**config.mk**
```make
export PLATFORM = ihp-sg13g2
export DESIGN_NAME = add_sub_arbiter_flat
export DESIGN_NICKNAME = d
export VERILOG_FILES = /design/src/rtl/add_sub_arbiter_if.sv /design/src/rtl/add_sub_arbiter.sv /design/src/flat_wrapper.sv
export SDC_FILE = /design/constraint.sdc
export NUM_CORES = 1
export LEC_CHECK = 0
export BUFFER_PORTS_ARGS = -buffer_cell sg13g2_buf_2
export CAP_MARGIN = 20
export CORE_AREA = 25 25 88 91
export CTS_BUF_LIST = sg13g2_buf_4 sg13g2_buf_8 sg13g2_buf_16
export CTS_CLUSTER_SIZE = 6
export DETAILED_ROUTE_END_ITERATION = 10
export DIE_AREA = 0 0 113 116
export PLACE_DENSITY = 0.85
export SYNTH_ARGS = -nofsm -noshare
export SYNTH_HDL_FRONTEND = slang
export SYNTH_SLANG_ARGS = --single-unit
```
**constraint.sdc**
```tcl
create_clock -name clk -period 1.23 [get_ports clk]
set_clock_uncertainty 0.1 [all_clocks]
set_input_delay 0.1845 -clock clk [delete_from_list [all_inputs] [get_ports clk]]
set_output_delay 0.1845 -clock clk [all_outputs]
set_load 0.03 [all_outputs]
```
**src/rtl/add_sub_arbiter_if.sv**
```systemverilog
// Request/grant/result bundle between two requesting controllers and the
// shared add/sub arbiter.
interface add_sub_arbiter_if;
    logic       req0;
    logic [3:0] a0;
    logic [3:0] b0;
    logic       sel0;
    logic       req1;
    logic [3:0] a1;
    logic [3:0] b1;
    logic       sel1;
    logic       gnt0;
    logic       gnt1;
    logic       done0;
    logic       done1;
    logic [3:0] res_s;
    logic       res_cout;
    logic       res_ovf;
    logic       busy;

    modport slave (
        input  req0, a0, b0, sel0, req1, a1, b1, sel1,
        output gnt0, gnt1, done0, done1, res_s, res_cout, res_ovf, busy
    );

    modport master (
        output req0, a0, b0, sel0, req1, a1, b1, sel1,
        input  gnt0, gnt1, done0, done1, res_s, res_cout, res_ovf, busy
    );
endinterface

```
**src/rtl/add_sub_arbiter.sv**
```systemverilog
// Round-robin arbiter sharing one 4-bit add/sub datapath between two
// requesters: IDLE latches the winner's operands, EXEC registers the result, DONE pulses done.
module adder_sub_4bit (
    input  logic [3:0] a_i,
    input  logic [3:0] b_i,
    input  logic       sel_i,
    output logic [3:0] s_o,
    output logic       cout_o
);
    logic [3:0] b_eff;

    // Subtraction is A + ~B + 1, so cout=1 means no borrow.
    assign b_eff           = b_i ^ {4{sel_i}};
    assign {cout_o, s_o}   = {1'b0, a_i} + {1'b0, b_eff} + {4'b0000, sel_i};
endmodule

module add_sub_arbiter #(
    parameter bit PRIO_RESET = 1'b0
) (
    input  logic               clk,
    input  logic               rst_n,
    add_sub_arbiter_if.slave   bus
);
    typedef enum logic [1:0] {
        IDLE = 2'd0,
        EXEC = 2'd1,
        DONE = 2'd2
    } state_e;

    state_e     state_q, state_d;
    logic       prio_q, prio_d;
    logic       owner_q, owner_d;
    logic [3:0] a_q, a_d;
    logic [3:0] b_q, b_d;
    logic       sel_q, sel_d;
    logic [3:0] res_s_q, res_s_d;
    logic       res_cout_q, res_cout_d;
    logic       res_ovf_q, res_ovf_d;

    logic [3:0] add_s;
    logic       add_cout;

    adder_sub_4bit u_adder (
        .a_i    (a_q),
        .b_i    (b_q),
        .sel_i  (sel_q),
        .s_o    (add_s),
        .cout_o (add_cout)
    );

    always_comb begin
        // NOTE: every _d defaults to its _q first so no path leaves a latch.
        state_d    = state_q;
        prio_d     = prio_q;
        owner_d    = owner_q;
        a_d        = a_q;
        b_d        = b_q;
        sel_d      = sel_q;
        res_s_d    = res_s_q;
        res_cout_d = res_cout_q;
        res_ovf_d  = res_ovf_q;

        unique case (state_q)
            IDLE: begin
                if (bus.req0 || bus.req1) begin
                    owner_d = (bus.req0 && bus.req1) ? prio_q : bus.req1;
                    a_d     = owner_d ? bus.a1   : bus.a0;
                    b_d     = owner_d ? bus.b1   : bus.b0;
                    sel_d   = owner_d ? bus.sel1 : bus.sel0;
                    state_d = EXEC;
                end
            end
            EXEC: begin
                res_s_d    = add_s;
                res_cout_d = add_cout;
                res_ovf_d  = (sel_q ? (a_q[3] != b_q[3]) : (a_q[3] == b_q[3]))
                             && (add_s[3] != a_q[3]);
                state_d    = DONE;
            end
            DONE: begin
                prio_d  = ~prio_q;
                state_d = IDLE;
            end
            default: state_d = IDLE;
        endcase
    end

    // NOTE: sequential state uses non-blocking assignments only.
    always_ff @(posedge clk or negedge rst_n) begin
        if (!rst_n) begin
            state_q    <= IDLE;
            prio_q     <= PRIO_RESET;
            owner_q    <= 1'b0;
            a_q        <= '0;
            b_q        <= '0;
            sel_q      <= 1'b0;
            res_s_q    <= '0;
            res_cout_q <= 1'b0;
            res_ovf_q  <= 1'b0;
        end else begin
            state_q    <= state_d;
            prio_q     <= prio_d;
            owner_q    <= owner_d;
            a_q        <= a_d;
            b_q        <= b_d;
            sel_q      <= sel_d;
            res_s_q    <= res_s_d;
            res_cout_q <= res_cout_d;
            res_ovf_q  <= res_ovf_d;
        end
    end

    assign bus.busy     = (state_q != IDLE);
    assign bus.gnt0     = (state_q != IDLE) && !owner_q;
    assign bus.gnt1     = (state_q != IDLE) &&  owner_q;
    assign bus.done0    = (state_q == DONE) && !owner_q;
    assign bus.done1    = (state_q == DONE) &&  owner_q;
    assign bus.res_s    = res_s_q;
    assign bus.res_cout = res_cout_q;
    assign bus.res_ovf  = res_ovf_q;
endmodule
```
**src/flat_wrapper.sv**
```systemverilog
// flat-port wrapper written by rule: the top's interface ports become plain ports
module add_sub_arbiter_flat 
#(
    parameter bit PRIO_RESET = 1'b0
)
  (clk, rst_n, bus_req0, bus_a0, bus_b0, bus_sel0, bus_req1, bus_a1, bus_b1, bus_sel1, bus_gnt0, bus_gnt1, bus_done0, bus_done1, bus_res_s, bus_res_cout, bus_res_ovf, bus_busy);
  add_sub_arbiter_if bus_i ();
  input  logic clk;
  input  logic rst_n;
  input wire logic [$bits(bus_i.req0)-1:0] bus_req0;
  input wire logic [$bits(bus_i.a0)-1:0] bus_a0;
  input wire logic [$bits(bus_i.b0)-1:0] bus_b0;
  input wire logic [$bits(bus_i.sel0)-1:0] bus_sel0;
  input wire logic [$bits(bus_i.req1)-1:0] bus_req1;
  input wire logic [$bits(bus_i.a1)-1:0] bus_a1;
  input wire logic [$bits(bus_i.b1)-1:0] bus_b1;
  input wire logic [$bits(bus_i.sel1)-1:0] bus_sel1;
  output wire logic [$bits(bus_i.gnt0)-1:0] bus_gnt0;
  output wire logic [$bits(bus_i.gnt1)-1:0] bus_gnt1;
  output wire logic [$bits(bus_i.done0)-1:0] bus_done0;
  output wire logic [$bits(bus_i.done1)-1:0] bus_done1;
  output wire logic [$bits(bus_i.res_s)-1:0] bus_res_s;
  output wire logic [$bits(bus_i.res_cout)-1:0] bus_res_cout;
  output wire logic [$bits(bus_i.res_ovf)-1:0] bus_res_ovf;
  output wire logic [$bits(bus_i.busy)-1:0] bus_busy;
  assign bus_i.req0 = bus_req0;
  assign bus_i.a0 = bus_a0;
  assign bus_i.b0 = bus_b0;
  assign bus_i.sel0 = bus_sel0;
  assign bus_i.req1 = bus_req1;
  assign bus_i.a1 = bus_a1;
  assign bus_i.b1 = bus_b1;
  assign bus_i.sel1 = bus_sel1;
  assign bus_gnt0 = bus_i.gnt0;
  assign bus_gnt1 = bus_i.gnt1;
  assign bus_done0 = bus_i.done0;
  assign bus_done1 = bus_i.done1;
  assign bus_res_s = bus_i.res_s;
  assign bus_res_cout = bus_i.res_cout;
  assign bus_res_ovf = bus_i.res_ovf;
  assign bus_busy = bus_i.busy;
  add_sub_arbiter #(.PRIO_RESET(PRIO_RESET)) u_core (.clk(clk), .rst_n(rst_n), .bus(bus_i));
endmodule
```
**ihp-sg13g2_excerpts/config.mk**
```make
# From ihp-sg13g2/config.mk (excerpt)
# A value set with ?= is a default, which the design's own settings replace.
export DONT_USE_CELLS += \
sg13g2_lgcp_1 \
sg13g2_sighold \
sg13g2_slgcp_1 \
sg13g2_dfrbp_2
export IO_PLACER_V ?= Metal2
export IO_PLACER_H ?= Metal3
export CORE_MARGIN ?= 17.5
export PLACE_DENSITY ?= 0.65
export MIN_ROUTING_LAYER    ?= Metal2
export MAX_ROUTING_LAYER    ?= Metal5
```
**ihp-sg13g2_excerpts/tech.lef**
```lef
# From ihp-sg13g2/lef/sg13g2_tech.lef (excerpt)
LAYER Metal2
  TYPE ROUTING ;
  DIRECTION VERTICAL ;
  PITCH 0.48 ;
  WIDTH 0.20 ;
END Metal2
LAYER Metal3
  TYPE ROUTING ;
  DIRECTION HORIZONTAL ;
  PITCH 0.42 ;
  WIDTH 0.20 ;
END Metal3
LAYER Metal4
  TYPE ROUTING ;
  DIRECTION VERTICAL ;
  PITCH 0.48 ;
  WIDTH 0.20 ;
END Metal4
LAYER Metal5
  TYPE ROUTING ;
  DIRECTION HORIZONTAL ;
  PITCH 0.42 ;
  WIDTH 0.20 ;
END Metal5
# From ihp-sg13g2/lef/sg13g2_stdcell.lef (excerpt)
SITE CoreSite
  CLASS CORE ;
  SIZE 0.48 BY 3.78 ;
END CoreSite
```
**ihp-sg13g2_excerpts/setRC.tcl**
```tcl
# From ihp-sg13g2/setRC.tcl (excerpt)
# Resistance in kohm and capacitance in pF, per um of wire. Final timing uses extracted values instead.
set_layer_rc -layer Metal2 -resistance 2.53519E-03 -capacitance 1.69121E-04
set_layer_rc -layer Metal3 -resistance 1.54329E-03 -capacitance 1.82832E-04
set_layer_rc -layer Metal4 -resistance 6.31424E-04 -capacitance 1.66454E-04
set_layer_rc -layer Metal5 -resistance 6.84051E-04 -capacitance 8.57431E-05
set_wire_rc -signal -resistance 2.07259E-03 -capacitance 1.73072E-04
set_wire_rc -clock -resistance 2.48603E-03 -capacitance 1.44812E-04
```
**ihp-sg13g2_excerpts/cells.lib**
```liberty
/* An excerpt, not the whole library; the values are those that the flow read. It holds, for a
   selection of cell families, the type with the most total area after synthesis (run 1). Some cells
   of the worst setup path after layout (run 1) are included. Some of that path's arcs have their
   delay table, with only the index points near the path's slews and loads. Of an arc's conditions,
   only those that set its delay on the path are kept. The other tables are samples, cut to their
   first index points. Everything else is left out. */
/* ihp-sg13g2/lib/sg13g2_stdcell_typ_1p20V_25C.lib */
library (sg13g2_stdcell_typ_1p20V_25C) {
  delay_model : table_lookup;
  capacitive_load_unit (1,pf);
  leakage_power_unit : "1pW";
  time_unit : "1ns";
  voltage_unit : "1V";
  nom_temperature : 25;
  nom_voltage : 1.2;
  operating_conditions (sg13g2_stdcell_typ_1p20V_25C) {
    process : 1;
    temperature : 25;
    voltage : 1.2;
  }
  lu_table_template (TIMING_DELAY_7x7ds1) {
    variable_1 : input_net_transition;
    variable_2 : total_output_net_capacitance;
  }
  power_lut_template (passive_POWER_7x1ds1) {
    variable_1 : input_transition_time;
  }
  cell (sg13g2_dfrbpq_1) {
    area : 48.9888;
    cell_leakage_power : 510.516;
    pin (Q) {
      direction : "output";
      function : "IQ";
    }
    pin (CLK) {
      direction : "input";
      capacitance : 0.00276968;
      rise_capacitance : 0.00296935;
      fall_capacitance : 0.00253673;
      internal_power () {
        rise_power (passive_POWER_7x1ds1) {
          index_1 ("0.0186, 0.0966");
          values ( \
            "0.0110468, 0.0106605" \
          );
        }
      }
    }
    pin (D) {
      direction : "input";
      capacitance : 0.00141962;
      rise_capacitance : 0.00140953;
      fall_capacitance : 0.00142972;
    }
    pin (RESET_B) {
      direction : "input";
      capacitance : 0.00508666;
      rise_capacitance : 0.00509659;
      fall_capacitance : 0.00507838;
    }
    ff (IQ,IQN) {
      clear : "RESET_B'";
      clocked_on : "CLK";
      next_state : "D";
    }
  }
  cell (sg13g2_dfrbpq_2) {
    area : 50.8032;
    pin (Q) {
      direction : "output";
      function : "IQ";
      timing () {
        related_pin : "CLK";
        timing_sense : non_unate;
        timing_type : rising_edge;
        cell_fall (TIMING_DELAY_7x7ds1) {
          index_1 ("0.0186, 0.0966, 0.174");
          index_2 ("0.001, 0.0468");
          values ( \
            "0.166796, 0.229169", \
            "0.204373, 0.266674", \
            "0.229688, 0.291984" \
          );
        }
      }
    }
    pin (CLK) {
      direction : "input";
      capacitance : 0.00277906;
      rise_capacitance : 0.00297907;
      fall_capacitance : 0.00254571;
    }
    pin (D) {
      direction : "input";
      capacitance : 0.00142328;
      rise_capacitance : 0.00141333;
      fall_capacitance : 0.00143324;
    }
    pin (RESET_B) {
      direction : "input";
      capacitance : 0.00513072;
      rise_capacitance : 0.00514108;
      fall_capacitance : 0.00512209;
    }
    ff (IQ,IQN) {
      clear : "RESET_B'";
      clocked_on : "CLK";
      next_state : "D";
    }
  }
  cell (sg13g2_mux2_1) {
    area : 18.144;
    cell_leakage_power : 246.339;
    pin (X) {
      direction : "output";
      function : "(!S*A0)+(S*A1)";
      timing () {
        related_pin : "S";
        timing_sense : negative_unate;
        timing_type : combinational;
        when : "(A0 * !A1)";
        cell_fall (TIMING_DELAY_7x7ds1) {
          index_1 ("0.0186, 0.0966");
          index_2 ("0.001, 0.0234, 0.039");
          values ( \
            "0.138607, 0.204684, 0.240811", \
            "0.171992, 0.237997, 0.274246" \
          );
        }
      }
    }
    pin (A0) {
      direction : "input";
      capacitance : 0.00278055;
      rise_capacitance : 0.00282301;
      fall_capacitance : 0.00273808;
    }
    pin (A1) {
      direction : "input";
      capacitance : 0.00288461;
      rise_capacitance : 0.0029269;
      fall_capacitance : 0.00284232;
    }
    pin (S) {
      direction : "input";
      capacitance : 0.00505031;
      rise_capacitance : 0.00509659;
      fall_capacitance : 0.00500403;
    }
  }
  cell (sg13g2_nand3_1) {
    area : 9.072;
    pin (Y) {
      direction : "output";
      function : "!(A*B*C)";
      timing () {
        related_pin : "B";
        timing_sense : negative_unate;
        timing_type : combinational;
        cell_rise (TIMING_DELAY_7x7ds1) {
          index_1 ("0.0966, 0.174");
          index_2 ("0.001, 0.0234");
          values ( \
            "0.057047, 0.136423", \
            "0.0721303, 0.171405" \
          );
        }
      }
    }
    pin (A) {
      direction : "input";
      capacitance : 0.00287977;
      rise_capacitance : 0.00291574;
      fall_capacitance : 0.0028438;
    }
    pin (B) {
      direction : "input";
      capacitance : 0.00300949;
      rise_capacitance : 0.00311491;
      fall_capacitance : 0.00290407;
    }
    pin (C) {
      direction : "input";
      capacitance : 0.00297917;
      rise_capacitance : 0.00310025;
      fall_capacitance : 0.00285809;
    }
  }
  cell (sg13g2_nand4_1) {
    area : 10.8864;
    pin (Y) {
      direction : "output";
      function : "!(A*B*C*D)";
      timing () {
        related_pin : "B";
        timing_sense : negative_unate;
        timing_type : combinational;
        cell_fall (TIMING_DELAY_7x7ds1) {
          index_1 ("0.0186, 0.0966, 0.174");
          index_2 ("0.001, 0.0234");
          values ( \
            "0.0712232, 0.249198", \
            "0.0971045, 0.281225", \
            "0.115536, 0.311595" \
          );
        }
      }
    }
    pin (A) {
      direction : "input";
      capacitance : 0.00287103;
      rise_capacitance : 0.00290247;
      fall_capacitance : 0.00283958;
    }
    pin (B) {
      direction : "input";
      capacitance : 0.00301034;
      rise_capacitance : 0.00310698;
      fall_capacitance : 0.00291369;
    }
    pin (C) {
      direction : "input";
      capacitance : 0.00302907;
      rise_capacitance : 0.00313842;
      fall_capacitance : 0.00291972;
    }
    pin (D) {
      direction : "input";
      capacitance : 0.00299934;
      rise_capacitance : 0.00312127;
      fall_capacitance : 0.00287742;
    }
  }
  cell (sg13g2_nor2b_2) {
    area : 12.7008;
    pin (Y) {
      direction : "output";
      function : "!(A+!B_N)";
      timing () {
        related_pin : "B_N";
        timing_sense : positive_unate;
        timing_type : combinational;
        cell_fall (TIMING_DELAY_7x7ds1) {
          index_1 ("0.0186, 0.0966, 0.174");
          index_2 ("0.001, 0.0468");
          values ( \
            "0.0700496, 0.129777", \
            "0.10684, 0.167617", \
            "0.131482, 0.193655" \
          );
        }
      }
    }
    pin (A) {
      direction : "input";
      capacitance : 0.00567165;
      rise_capacitance : 0.00582798;
      fall_capacitance : 0.00551533;
    }
    pin (B_N) {
      direction : "input";
      capacitance : 0.00268047;
      rise_capacitance : 0.00272502;
      fall_capacitance : 0.00263592;
    }
  }
  cell (sg13g2_o21ai_1) {
    area : 9.072;
    pin (Y) {
      direction : "output";
      function : "!((A1+A2)*B1)";
      timing () {
        related_pin : "A1";
        timing_sense : negative_unate;
        timing_type : combinational;
        cell_rise (TIMING_DELAY_7x7ds1) {
          index_1 ("0.0186, 0.0966, 0.174");
          index_2 ("0.001, 0.0234");
          values ( \
            "0.0668415, 0.223627", \
            "0.0953483, 0.256032", \
            "0.113884, 0.283765" \
          );
        }
      }
    }
    pin (A1) {
      direction : "input";
      capacitance : 0.00337155;
      rise_capacitance : 0.00346418;
      fall_capacitance : 0.00327892;
    }
    pin (A2) {
      direction : "input";
      capacitance : 0.0033406;
      rise_capacitance : 0.00352754;
      fall_capacitance : 0.00315366;
    }
    pin (B1) {
      direction : "input";
      capacitance : 0.00320963;
      rise_capacitance : 0.00329962;
      fall_capacitance : 0.00311964;
    }
  }
  cell (sg13g2_xnor2_1) {
    area : 14.5152;
    cell_leakage_power : 194.767;
    pin (Y) {
      direction : "output";
      function : "!(A^B)";
    }
    pin (A) {
      direction : "input";
      capacitance : 0.00562179;
      rise_capacitance : 0.00565498;
      fall_capacitance : 0.0055886;
    }
    pin (B) {
      direction : "input";
      capacitance : 0.00508831;
      rise_capacitance : 0.00510961;
      fall_capacitance : 0.00506701;
    }
  }
}
```
---- After elaboration in Yosys (flattened, before gate mapping) ----
Index checks and enable logic that the tools add are counted.
word-level totals
  bits in registers ....................... 19
  input port bits ......................... 22
  output and inout port bits .............. 11
  word-level logic and storage cells ...... 37
operators by class
  add/subtract/negate cells ............... 2
  eq/ne operators ......................... 6
  muxes and demuxes ....................... 7
  bitwise gates (word level) .............. 2
  reduce and logical (&&, ||, !) cells .... 11
operators by type and width
  operator            count
  $mux 4              2
  $logic_and 1x1->1   6
  $add 4x4->5         1
  $add 5x1->5         1
  $pmux 2 s2          1
  $xor 4x4->4         1
  $mux 1              3
  $eq 2x1->1 const B  1
  $eq 2x2->1 const B  1
  $logic_not 2->1     1
  $mux 2              1
  $ne 1x1->1          2
  $ne 2x1->1 const B  1
  $reduce_and 2->1    1
  $reduce_bool 2->1   1
  $eq 1x1->1          1
  $logic_not 1->1     1
  $logic_or 1x1->1    1
  $not 1->1           1

---- Depth between registers and ports, before layout ----
Gate-level depths: netlist (run 1).
  word-level depth ........................ 5
  depth in mapped cells ................... 6
  mapped depth without buffers ............ 5

---- Cells and area by module ----
Synthesis (run 1) repeated with hierarchy kept, for this count alone.
second synthesis, totals
  cell total of the unflattened synthesis .. 142
  area, all modules ....................... 2297.0 µm²
by module, submodules not included
  module           times used  cells an instance  area each (µm²)  sequential area each (µm²)
  add_sub_arbiter  1           100                1859.8           930.8
  adder_sub_4bit   1           42                 437.2            0.0

---- Least setup slack after synthesis (run 1) ----
Ideal clock, no wire load.
  kind .................................... flip-flop to flip-flop
  start point ............................. register u_core.state_q[0]
  end point ............................... register u_core.sel_q
  setup time .............................. 0.123 ns
  data arrival time ....................... 0.909 ns
  required time ........................... 1.007 ns
  setup slack ............................. 0.098 ns
  stages on the path, launching flop included .. 6
  path buffers ............................ 1
  clock period less this slack ............ 1.132 ns
  path through ............................ dfrbpq_1 nor2_1 inv_1 nor2_1 buf_2 mux2_2
on the way
  longest elaborated chain between the ends .. 2
ends and longest elaborated chain
  what                               RTL line                RTL
  from (decl)                        add_sub_arbiter.sv:30   state_e state_q, state_d;
  from (signal assigned)             add_sub_arbiter.sv:101  state_q <= state_d;
  $logic_not 2->1                    add_sub_arbiter.sv:63   unique case (state_q)
  $reduce_and 2->1 (no source line)  --
  to (signal assigned)               add_sub_arbiter.sv:106  sel_q <= sel_d;
  to (decl)                          add_sub_arbiter.sv:35   logic sel_q, sel_d;
Every way passes these cells.
A chain may end at the register's enable or synchronous reset.

---- Worst setup path in the final report (run 1) ----
  start point ............................. register u_core.sel_q
  end point ............................... register u_core.res_ovf_q (netlist: u_core.bus.res_ovf)
on the way
  longest elaborated chain between the ends .. 5
  elaborated cells on any way between the ends .. 6
  classes of those cells .................. add/sub (2); eq/ne (1); mux (1); bitwise (1); reduce/logical (1)
ends and longest elaborated chain
  what                  RTL line                RTL
  $xor 4x4->4           add_sub_arbiter.sv:13   assign b_eff = b_i ^ {4{sel_i}};
  $add 4x4->5           add_sub_arbiter.sv:14   assign {cout_o, s_o} = {1'b0, a_i} + {1'b0, b_eff} + {4'b0000, sel_i};
  $add 5x1->5           add_sub_arbiter.sv:14
  $ne 1x1->1            add_sub_arbiter.sv:77   && (add_s[3] != a_q[3]);
  $logic_and 1x1->1 *   add_sub_arbiter.sv:77
  to (signal assigned)  add_sub_arbiter.sv:109  res_ovf_q <= res_ovf_d;
  to (decl)             add_sub_arbiter.sv:38   logic res_ovf_q, res_ovf_d;
Mark *: on every way between the ends. The rest lies on a longest branch, timed or not.

---- Use of the excerpt's cells after synthesis (run 1) ----
instances and area
  cell              count  area of all instances (µm²)
  dfrbpq_1          19     930.8
  mux2_1            17     308.4
  xnor2_1           7      101.6
  o21ai_1           10     90.7
  nand4_1           3      32.7
  nand3_1           3      27.2
  nor2b_2           1      12.7
  other types (16)  46     420.9
  total             106    1925.0

---- Slew, load and delay along the final worst setup path (run 1) ----
Extracted parasitics: loads include the wires, and delays are computed at the effective capacitance, not at the whole load.
launch
  kind .................................... flip-flop to flip-flop
  launch clock arrival .................... 0.1846 ns
arcs
  cell      pins      edges         wire delay to the input (ns)  input slew (ns)  output load (pF)  cell delay (ns)  output arrival (ns)
  dfrbpq_2  CLK to Q  rise to fall  0.0000                        0.0382           0.0329            0.2193           0.4039
  nor2b_2   B_N to Y  fall to fall  0.0006                        0.0630           0.0098            0.1025           0.5069
  o21ai_1   A1 to Y   fall to rise  0.0001                        0.0377           0.0146            0.1695           0.6765
  nand4_1   B to Y    rise to fall  0.0002                        0.1730           0.0111            0.2040           0.8806
  nand3_1   B to Y    fall to rise  0.0001                        0.1731           0.0110            0.1159           0.9966
  mux2_1    S to X    rise to fall  0.0002                        0.0860           0.0027            0.1725           1.1693
at the end point
  data arrival time ....................... 1.1693 ns
  required time ........................... 1.2030 ns
  setup slack ............................. 0.0338 ns

==> impl_metrics.csv, run 1 <==
group,metric,value,unit
synth,yosysSeqAreaShare,48.4,%
timing,max_freq,836,MHz
critical_path,crit_chain,"nor2b_2 > o21ai_1 > nand4_1 > nand3_1 > mux2_1",
pwr,finalPower,3.17,mW
timing,worstMarginPinSlew,0.200,ns
critical_path,slowest_stage,"dfrbpq_2",
timing,hold_ws,0.116,ns
critical_path,endpoint,"u_core.bus.res_ovf$_DFFE_PN0P_",
flow_run,cap_violations,0,
timing,drv_fanout,0,
global_routing,antenna_found_initial,0,
detailed_routing,wl_per_cell,24.1,um
clock_network,cts_root_buf,"buf_4",
clock_network,cts_buffers,5,
critical_path,worst_ep_arrival_time,1.17,ns
critical_path,path_max_fanout,7,
synth,ys_ff_latch,19,
global_routing,grt_pass1_wl,5840,um
floorplan,taps,0,
detailed_routing,ant_nets,0,
floorplan,fp.coreArea,4010,um^2
timing,maxSlewHeadroom,92.0,%
finish,final_area,2390,um^2
clock_network,cts_tree,"done",
global_routing,overflow,0,
timing,worst_slack,0.0337,ns
placed_design,hpwl,3040,um
synth,yosysTopAreaCell,"dfrbpq_1",
clock_network,clk_path_buf_depth,2,
critical_path,critPathTopFamily,"simple AND/OR/NAND/NOR gates",
timing,hold_viol,0,
finish,nets,179,
timing,rsz0062_at_grt,"true",
floorplan,die_area,13100,um^2
critical_path,end_kind,"register",
finish,diodes,0,
critical_path,worst-path-buf-inv,0,
detailed_routing,wl_metal3,1600,um
floorplan,dieWidth,113,um
detailed_routing,dr.first_iter.drc_count,92,
floorplan,initial_core_util,48.0,%
clock_network,cts_num_sinks,19,
clock_network,clk_latency,0.18,ns
critical_path,reg2reg_depth,5,
critical_path,start_kind,"register",
placed_design,portBuffers,32,
pwr,peakVddDrop,11200,uV
global_routing,grt_pass1_vias,898,
synth,ys_types,23,
synth,synth_area_per_cell,18.2,um^2
critical_path,critical_path_required,1.20,ns
timing,tns,0,ns
clock_network,cts_max_level,2,
critical_path,regToRegSetupSlack,0.03,ns
placed_design,post-place-ws,-0.00462,ns
placed_design,place_congestion,0.504,
placed_design,dpl.cell_count,142,
timing,fin_crit_sh,97.3,%
floorplan,die_h,116,um
synth,netlist_top_cells_count,"dfrbpq_1 (19), mux2_1 (17), nand2_1 (12)",
clock_network,clkTransAtPathRegs,0.04,ns
critical_path,worstReg2RegStart,"u_core.sel_q$_DFFE_PN0P_",
global_routing,track_usage,4.20,%
synth,yosysWarnings,1,
critical_path,cp-startpoint,"u_core.sel_q$_DFFE_PN0P_",
critical_path,path_class,"reg2reg",
critical_path,r2r_end,"u_core.bus.res_ovf$_DFFE_PN0P_",
detailed_routing,totalWireLength,3760,um
clock_network,cts_hold_buf,0,
synth,syn-cell-area,1930,um^2
pwr,p_per_area,1320,nW/um^2
hold_path,hold_class,"in2async",
finish,fillers,219,
finish,post-route-util,59.6,%
detailed_routing,route.detailed.drc,0,
finish,syn2layout_area_growth,24.2,%
finish,multi_input_area,920,um^2
timing,drv_slew,0,
finish,register_area,936,um^2
floorplan,fp-row-count,17,
pwr,leakage,115,nW
critical_path,cpPeakStageDelay,0.22,ns
detailed_routing,route.metal4.wl,158,um
global_routing,grt_max_degree,9,
timing,setup-violations-final,0,
finish,fin_cells,156,
detailed_routing,vias_per_cell,5.71,
synth,syn-num-nets,128,
detailed_routing,drt_pass1_iterations,4,
critical_path,cp_num_cells,5,
synth,synthCells,106,
synth,synth_top_cell_area_share,48.4,%
floorplan,top_level_ports,33,
synth,synth.area.top_cells,"dfrbpq_1 (48%), mux2_1 (16%), xnor2_1 (5.3%)",
timing,post-route-min-period,1.20,ns
placed_design,placed_area,2250,um^2
synth,yosysMostFrequentCell,"dfrbpq_1",
run_status,status,"completed",
detailed_routing,wirelength_metal2,2000,um
finish,drive_above_1_share,28.2,%
synth,ys.flop_type,"dfrbpq_1",
detailed_routing,vias,890,
[sequential cells by signal, indices dropped and copies added, names as in the netlist]
register / count
u_core.a_q: 4
u_core.b_q: 4
u_core.bus.res_s: 4
u_core.state_q: 2
u_core.bus.res_cout: 1
u_core.bus.res_ovf: 1
u_core.owner_q: 1
u_core.prio_q: 1
u_core.sel_q: 1
[final cells by class]
type	count	area share, %
Clock inverter	1	0.228
Sequential cell	19	39.2
Multi-Input combinational cell	78	38.5
Clock buffer	5	3.03
Inverter	5	1.14
Timing Repair Buffer	48	18.0
[kinds of logic (layout without fill, tap and decap cells)]
kind of cell / Yosys count / count (layout) / share of synthesized area (%)
multiplexers: 18 / 18 / 17.1
buffers and inverters: 9 / 59 / 3.86
AND/OR/NAND/NOR: 37 / 37 / 16.6
XOR/XNOR: 10 / 10 / 7.54
AO/OA/AOI/OAI: 13 / 13 / 6.60
flip-flops: 19 / 19 / 48.4
[where the power goes]
group | internal (mW) | switching, mW
clock network | 0.152 | 0.136
logic | 0.717 | 0.733
registers | 1.28 | 0.150
total | 2.15 | 1.02
[layout by cell type, fill, tap and decap left out]
master     n
xor2_1     3
o21ai_1   10
nand2_1   12
nor2b_1    1
mux2_1    17
buf_8      1
or2_1      1
buf_1     14
dfrbpq_1  16
nand3b_1   2
nor2b_2    1
nand3_1    3
inv_1      6
dfrbpq_2   3
mux2_2     1
a21o_1     2
nor2_1     8
nand4_1    3
a22oi_1    1
buf_4      6
xnor2_1    7
buf_2     32
nand2b_1   3
or3_1      1
and2_1     2
[how the worst min path moves through the flow]
stage | start | end | slack, ns | cells past startpoint
floorplan | u_core.prio_q$_DFFE_PN0P_ | u_core.prio_q$_DFFE_PN0P_ | 0.16 | 1
global placement | u_core.bus.res_s[0]$_DFFE_PN0P_ | u_core.bus.res_s[0]$_DFFE_PN0P_ | 0.17 | 2
detailed placement | u_core.bus.res_s[2]$_DFFE_PN0P_ | u_core.bus.res_s[2]$_DFFE_PN0P_ | 0.18 | 2
CTS | rst_n | u_core.b_q[3]$_DFFE_PN0P_ | 0.11 | 1
global route | rst_n | u_core.b_q[3]$_DFFE_PN0P_ | 0.11 | 1
finish | rst_n | u_core.b_q[3]$_DFFE_PN0P_ | 0.12 | 1
[worst register-to-register path: stages, from the launching register on]
cell      delay (ns)
dfrbpq_2        0.22
nor2b_2         0.10
o21ai_1         0.17
nand4_1         0.20
nand3_1         0.12
mux2_1          0.17
[per-layer routing]
layer / vias up / track usage [%] / share of wire [%]
Metal2: 379 / 11.1 / 53
Metal3: 32 / 6.19 / 42
Metal4: 0 / 0 / 4.2
Metal5: - / 0 / 0
Metal1: 479 / - / -
[timing repair]
action | CTS | global route
setup buffers | 2 | 6
setup endpoints to repair | 1 | 3
endpoints found under the hold margin | 0 | 0
resized for setup | 0 | 3
pin swaps | 2 | 4
Note: power is estimated with default switching activity, not from simulation.
==> run 2: changes to the inputs <==
Settings changed: CORE_AREA 25 25 88 91 to 18 18 81 84, DIE_AREA 0 0 113 116 to 0 0 99 102, SKIP_CTS_REPAIR_TIMING from default to 1.
Clock period 1.23 ns to 1.31 ns, I/O delays scaled along.
==> impl_metrics.csv, run 2 (same netlist as run 1, synthesis figures left out) <==
group,metric,value,unit
timing,drv_slew,0,
global_routing,antenna_found_initial,0,
finish,drive_above_1_share,27.7,%
detailed_routing,wl_per_cell,22.7,um
timing,worstMarginPinSlew,0.222,ns
clock_network,cts_tree,"done",
pwr,pwr-share-seq,46.9,%
pwr,p_clk_share,9.3,%
pwr,p_int,1.94,mW
pwr,power.switching,0.925,mW
floorplan,fp.coreArea,4010,um^2
placed_design,place_congestion,0.510,
run_status,status,"completed",
detailed_routing,vias_per_cell,5.72,
critical_path,slowest_stage,"dfrbpq_1",
pwr,power_frac_comb,43.8,%
timing,max_freq,789,MHz
timing,hold_ws,0.113,ns
clock_network,cts_max_level,2,
critical_path,r2r_end,"u_core.bus.res_ovf$_DFFE_PN0P_",
finish,post-route-util,57.6,%
floorplan,initial_core_util,48.0,%
critical_path,worst_ep_arrival_time,1.23,ns
clock_network,clk_path_buf_depth,2,
placed_design,placed_area,2220,um^2
finish,final_cell_mix,"buf_2 (34), dfrbpq_1 (19), mux2_1 (17), nand2_1 (12), o21ai_1 (10)",
critical_path,worstReg2RegStart,"u_core.sel_q$_DFFE_PN0P_",
finish,final_common_cell,"buf_2",
critical_path,cpPeakStageDelay,0.24,ns
critical_path,regToRegSetupSlack,0.04,ns
timing,post-route-min-period,1.27,ns
critical_path,start_kind,"register",
placed_design,hpwl,2720,um
global_routing,grt_pass1_wl,5320,um
floorplan,die_h,102,um
pwr,p_per_area,1240,nW/um^2
clock_network,clk_latency,0.18,ns
timing,worst_slack,0.0424,ns
pwr,switching_share,32.3,%
critical_path,worst-path-buf-inv,0,
critical_path,reg2reg_depth,5,
timing,tns,0,ns
placed_design,post-place-ws,0.0906,ns
placed_design,portBuffers,32,
global_routing,track_usage,4.92,%
detailed_routing,ant_nets,0,
global_routing,grt_max_degree,9,
global_routing,grt_pass1_vias,842,
clock_network,cts_num_sinks,19,
floorplan,die_area,10100,um^2
flow_run,cap_violations,0,
floorplan,taps,0,
detailed_routing,totalWireLength,3360,um
timing,fin_crit_sh,96.8,%
critical_path,critical_path_required,1.28,ns
timing,maxSlewHeadroom,91.2,%
critical_path,end_kind,"register",
timing,setup-violations-final,0,
clock_network,clkTransAtPathRegs,0.04,ns
clock_network,cts_root_buf,"buf_4",
finish,nets,171,
timing,hold_viol,0,
clock_network,cts_buffers,5,
detailed_routing,dr.first_iter.drc_count,42,
finish,final_area,2310,um^2
finish,diodes,0,
hold_path,hold_class,"in2async",
critical_path,path_max_fanout,7,
timing,drv_fanout,0,
critical_path,path_class,"reg2reg",
finish,syn2layout_area_growth,19.9,%
global_routing,overflow,0,
pwr,leakage,120,nW
floorplan,top_level_ports,33,
pwr,peakVddDrop,11000,uV
floorplan,fp-row-count,17,
floorplan,dieWidth,99,um
detailed_routing,drt_pass1_iterations,4,
critical_path,crit_chain,"nor2b_2 > o21ai_1 > nand4_1 > nand3_1 > mux2_1",
detailed_routing,vias,847,
critical_path,critPathTopFamily,"simple AND/OR/NAND/NOR gates",
detailed_routing,route.detailed.drc,0,
[run 2: cell count changes in the layout (fill, tap and decap cells not counted)]
cell      previous run  this run
buf_1               14         6
buf_2               32        34
dfrbpq_2             3         0
buf_8                1         0
buf_4                6         5
dfrbpq_1            16        19
[run 2: power groups by stage]
| stage | Combinational, mW | Clock [mW] | Sequential (mW) |
|---|---|---|---|
| 6_report | 1.25 | 0.268 | 1.34 |
| 3_3_place_gp | 1.17 | 0 | 1.34 |
| 4_1_cts | 1.22 | 0.276 | 1.35 |
| 5_1_grt | 1.38 | 0.308 | 1.37 |
| 3_5_place_dp | 1.22 | 0 | 1.36 |
| 2_1_floorplan | 0.919 | 0 | 1.38 |
[run 2: area by class of cell]
cell class,count,area [um^2]
timing repair buffer,40,352
sequential,19,931
clock buffer,5,72.6
multi-input combinational,78,920
clock inverter,1,5.44
fill,227,1700
inverter,5,27.2
[run 2: per-stage QoR]
step	cells	power, mW
floorplan	106	2.30
global placement	140	2.51
detailed placement	140	2.57
CTS	146	2.84
global route	148	3.06
finish	148	2.87
[run 2: worst max-delay path by stage]
stage,startpoint,endpoint,slack [ns],depth (start not counted)
3_5_place_dp,u_core.sel_q$_DFFE_PN0P_,u_core.bus.res_ovf$_DFFE_PN0P_,0.09,5
4_1_cts,u_core.sel_q$_DFFE_PN0P_,u_core.bus.res_ovf$_DFFE_PN0P_,0.08,5
6_report,u_core.sel_q$_DFFE_PN0P_,u_core.bus.res_ovf$_DFFE_PN0P_,0.04,5
5_1_grt,u_core.sel_q$_DFFE_PN0P_,u_core.bus.res_ovf$_DFFE_PN0P_,-0.03,5
3_3_place_gp,u_core.sel_q$_DFFE_PN0P_,u_core.bus.res_ovf$_DFFE_PN0P_,0.18,5
2_1_floorplan,u_core.state_q[0]$_DFFE_PN0P_,u_core.sel_q$_DFFE_PN0P_,0.18,5
[run 2: layer usage]
layer | up-vias | wire [um] | track usage (%)
Metal1 | 458 | - | -
Metal2 | 369 | 2010 | 13.5
Metal3 | 20 | 1270 | 6.84
Metal4 | 0 | 81 | 0
Metal5 | - | 0 | 0
==> run 3: changes to the inputs <==
Settings changed: ABC_AREA from default to 1, CAP_MARGIN 20 to default, PLACE_DENSITY 0.85 to 0.83, SLEW_MARGIN from default to 10.
==> impl_metrics.csv, run 3 <==
group,metric,value,unit
run_status,status,"completed",
synth,syn-cell-area,1830,um^2
finish,final_cell_mix,"buf_2 (32), dfrbpq_1 (19), nor2_1 (17), o21ai_1 (17), nand2_1 (15)",
critical_path,regToRegSetupSlack,0.14,ns
floorplan,fp-row-count,17,
floorplan,taps,0,
critical_path,critical_path_required,1.26,ns
timing,tns,0,ns
floorplan,dieWidth,99,um
synth,yosysMostFrequentCell,"dfrbpq_1",
floorplan,die_h,102,um
detailed_routing,dr.first_iter.drc_count,31,
clock_network,clk_latency,0.18,ns
timing,max_freq,858,MHz
floorplan,fp.coreArea,4010,um^2
synth,synth.area.top_cells,"dfrbpq_1 (51%), o21ai_1 (8.4%), nor2_1 (6.7%)",
timing,hold_viol,0,
finish,diodes,0,
timing,maxSlewHeadroom,89.8,%
timing,drv_fanout,0,
timing,setup-violations-final,0,
detailed_routing,totalWireLength,3150,um
critical_path,slowest_stage,"a21oi_1",
clock_network,cts_tree,"done",
synth,synthCells,124,
floorplan,initial_core_util,45.7,%
synth,yosysWarnings,1,
hold_path,hold_class,"in2reg",
synth,yosysTopAreaCell,"dfrbpq_1",
timing,fin_crit_sh,89.0,%
critical_path,cpPeakStageDelay,0.22,ns
floorplan,die_area,10100,um^2
synth,ys.flop_type,"dfrbpq_1",
timing,drv_slew,0,
timing,post-route-min-period,1.17,ns
placed_design,post-place-ws,0.155,ns
synth,syn-num-nets,146,
pwr,leakage,123,nW
finish,multi_input_area,784,um^2
global_routing,track_usage,4.81,%
detailed_routing,ant_nets,0,
placed_design,portBuffers,32,
pwr,p_per_area,1220,nW/um^2
clock_network,cts_root_buf,"buf_4",
critical_path,path_max_fanout,8,
timing,worst_slack,0.145,ns
global_routing,antenna_found_initial,0,
synth,synth_area_per_cell,14.8,um^2
global_routing,grt_max_degree,9,
synth,yosysSeqAreaShare,50.8,%
detailed_routing,drt_pass1_iterations,4,
detailed_routing,vias,860,
timing,worstMarginPinSlew,0.255,ns
finish,fillers,228,
clock_network,cts_num_sinks,19,
critical_path,start_kind,"register",
placed_design,place_congestion,0.528,
global_routing,overflow,0,
synth,netlist_top_cells_count,"dfrbpq_1 (19), nor2_1 (17), o21ai_1 (17)",
clock_network,clkTransAtPathRegs,0.04,ns
finish,register_area,931,um^2
synth,ys_ff_latch,19,
pwr,peakVddDrop,16100,uV
synth,synth_top_cell_area_share,50.8,%
finish,nets,190,
synth,ys_types,18,
placed_design,hpwl,2660,um
finish,final_common_cell,"buf_2",
timing,rsz0062_at_grt,"false",
floorplan,top_level_ports,33,
global_routing,grt_pass1_vias,887,
detailed_routing,vias_per_cell,5.15,
critical_path,worst_ep_arrival_time,1.12,ns
clock_network,cts_max_level,2,
critical_path,end_kind,"register",
finish,syn2layout_area_growth,21.8,%
critical_path,path_class,"reg2reg",
finish,drive_above_1_share,26.3,%
critical_path,crit_chain,"nor2_2 > inv_1 > a21oi_1 > buf_1 > nand3_1 > o21ai_1",
detailed_routing,wl_per_cell,18.9,um
detailed_routing,route.detailed.drc,0,
global_routing,grt_pass1_wl,5260,um
clock_network,cts_buffers,5,
flow_run,cap_violations,0,
clock_network,clk_path_buf_depth,2,
[run 3: cell count changes after synthesis, moves of 4 or more]
cell,previous run,this run
a21oi_1,0,4
inv_1,5,13
mux2_1,17,0
nand2b_1,3,13
nand3_1,3,7
nor2_1,8,17
o21ai_1,10,17
[run 3: worst max-delay path, delay by kind of cell, from the launching register on]
kind,cells,cell delay (ns)
AND/OR/NAND/NOR,2,0.19
AO/OA/AOI/OAI,2,0.27
flip-flops,1,0.20
buffers and inverters,2,0.26
[run 3: cell families after synthesis]
kind of cell	synth area share, %
xor+xnor	5.55
compound gates	11.8
flops	50.8
buf+inv	6.34
simple gates	25.5
[run 3: through the flow]
stage / hold slack (ns) / instances / total power, mW / utilization [%] / area, um^2
3_3_place_gp: 0.181 / 161 / 2.42 / 53.7 / 2150
5_1_grt: 0.131 / 167 / 2.93 / 55.6 / 2230
4_1_cts: 0.121 / 167 / 2.74 / 55.6 / 2230
6_report: 0.127 / 167 / 2.72 / 55.6 / 2230
2_1_floorplan: 0.162 / 124 / 2.17 / - / 1830
3_5_place_dp: 0.184 / 161 / 2.47 / 53.7 / 2150
[run 3: path summary, 6_finish.rpt]
| check | from | to | cells after the start |
|---|---|---|---|
| max | u_core.state_q[1]$_DFFE_PN0P_ | u_core.b_q[0]$_DFFE_PN0P_ | 6 |
| min | bus_b1[2] | u_core.b_q[2]$_DFFE_PN0P_ | 3 |
| max reg2reg | u_core.state_q[1]$_DFFE_PN0P_ | u_core.b_q[0]$_DFFE_PN0P_ | 6 |
| min reg2reg | u_core.prio_q$_DFFE_PN0P_ | u_core.prio_q$_DFFE_PN0P_ | 1 |
| max in group asynchronous | rst_n | u_core.bus.res_ovf$_DFFE_PN0P_ | 2 |
| min in group asynchronous | rst_n | u_core.b_q[2]$_DFFE_PN0P_ | 1 |
[run 3: layout make-up]
class	instances	share of cell area, %
repair buffers	40	15.6
clock inverters	1	0.244
inverters	15	3.99
flip-flops and latches	19	41.7
multi-input cells	87	35.2
clock buffers	5	3.25
[run 3: routing by layer]
metal | wire length, um | share of wire, % | up-vias | GRT usage (%)
Metal3 | 1340 | 42 | 2 | 7.10
Metal2 | 1810 | 57 | 360 | 12.7
Metal4 | 6 | 0.19 | 0 | 0
Metal1 | - | - | 498 | -
Metal5 | 0 | 0 | - | 0
[run 3: where the power goes]
group	switching, mW	internal [mW]
Sequential	0.108	1.19
Clock	0.122	0.142
Combinational	0.703	0.459
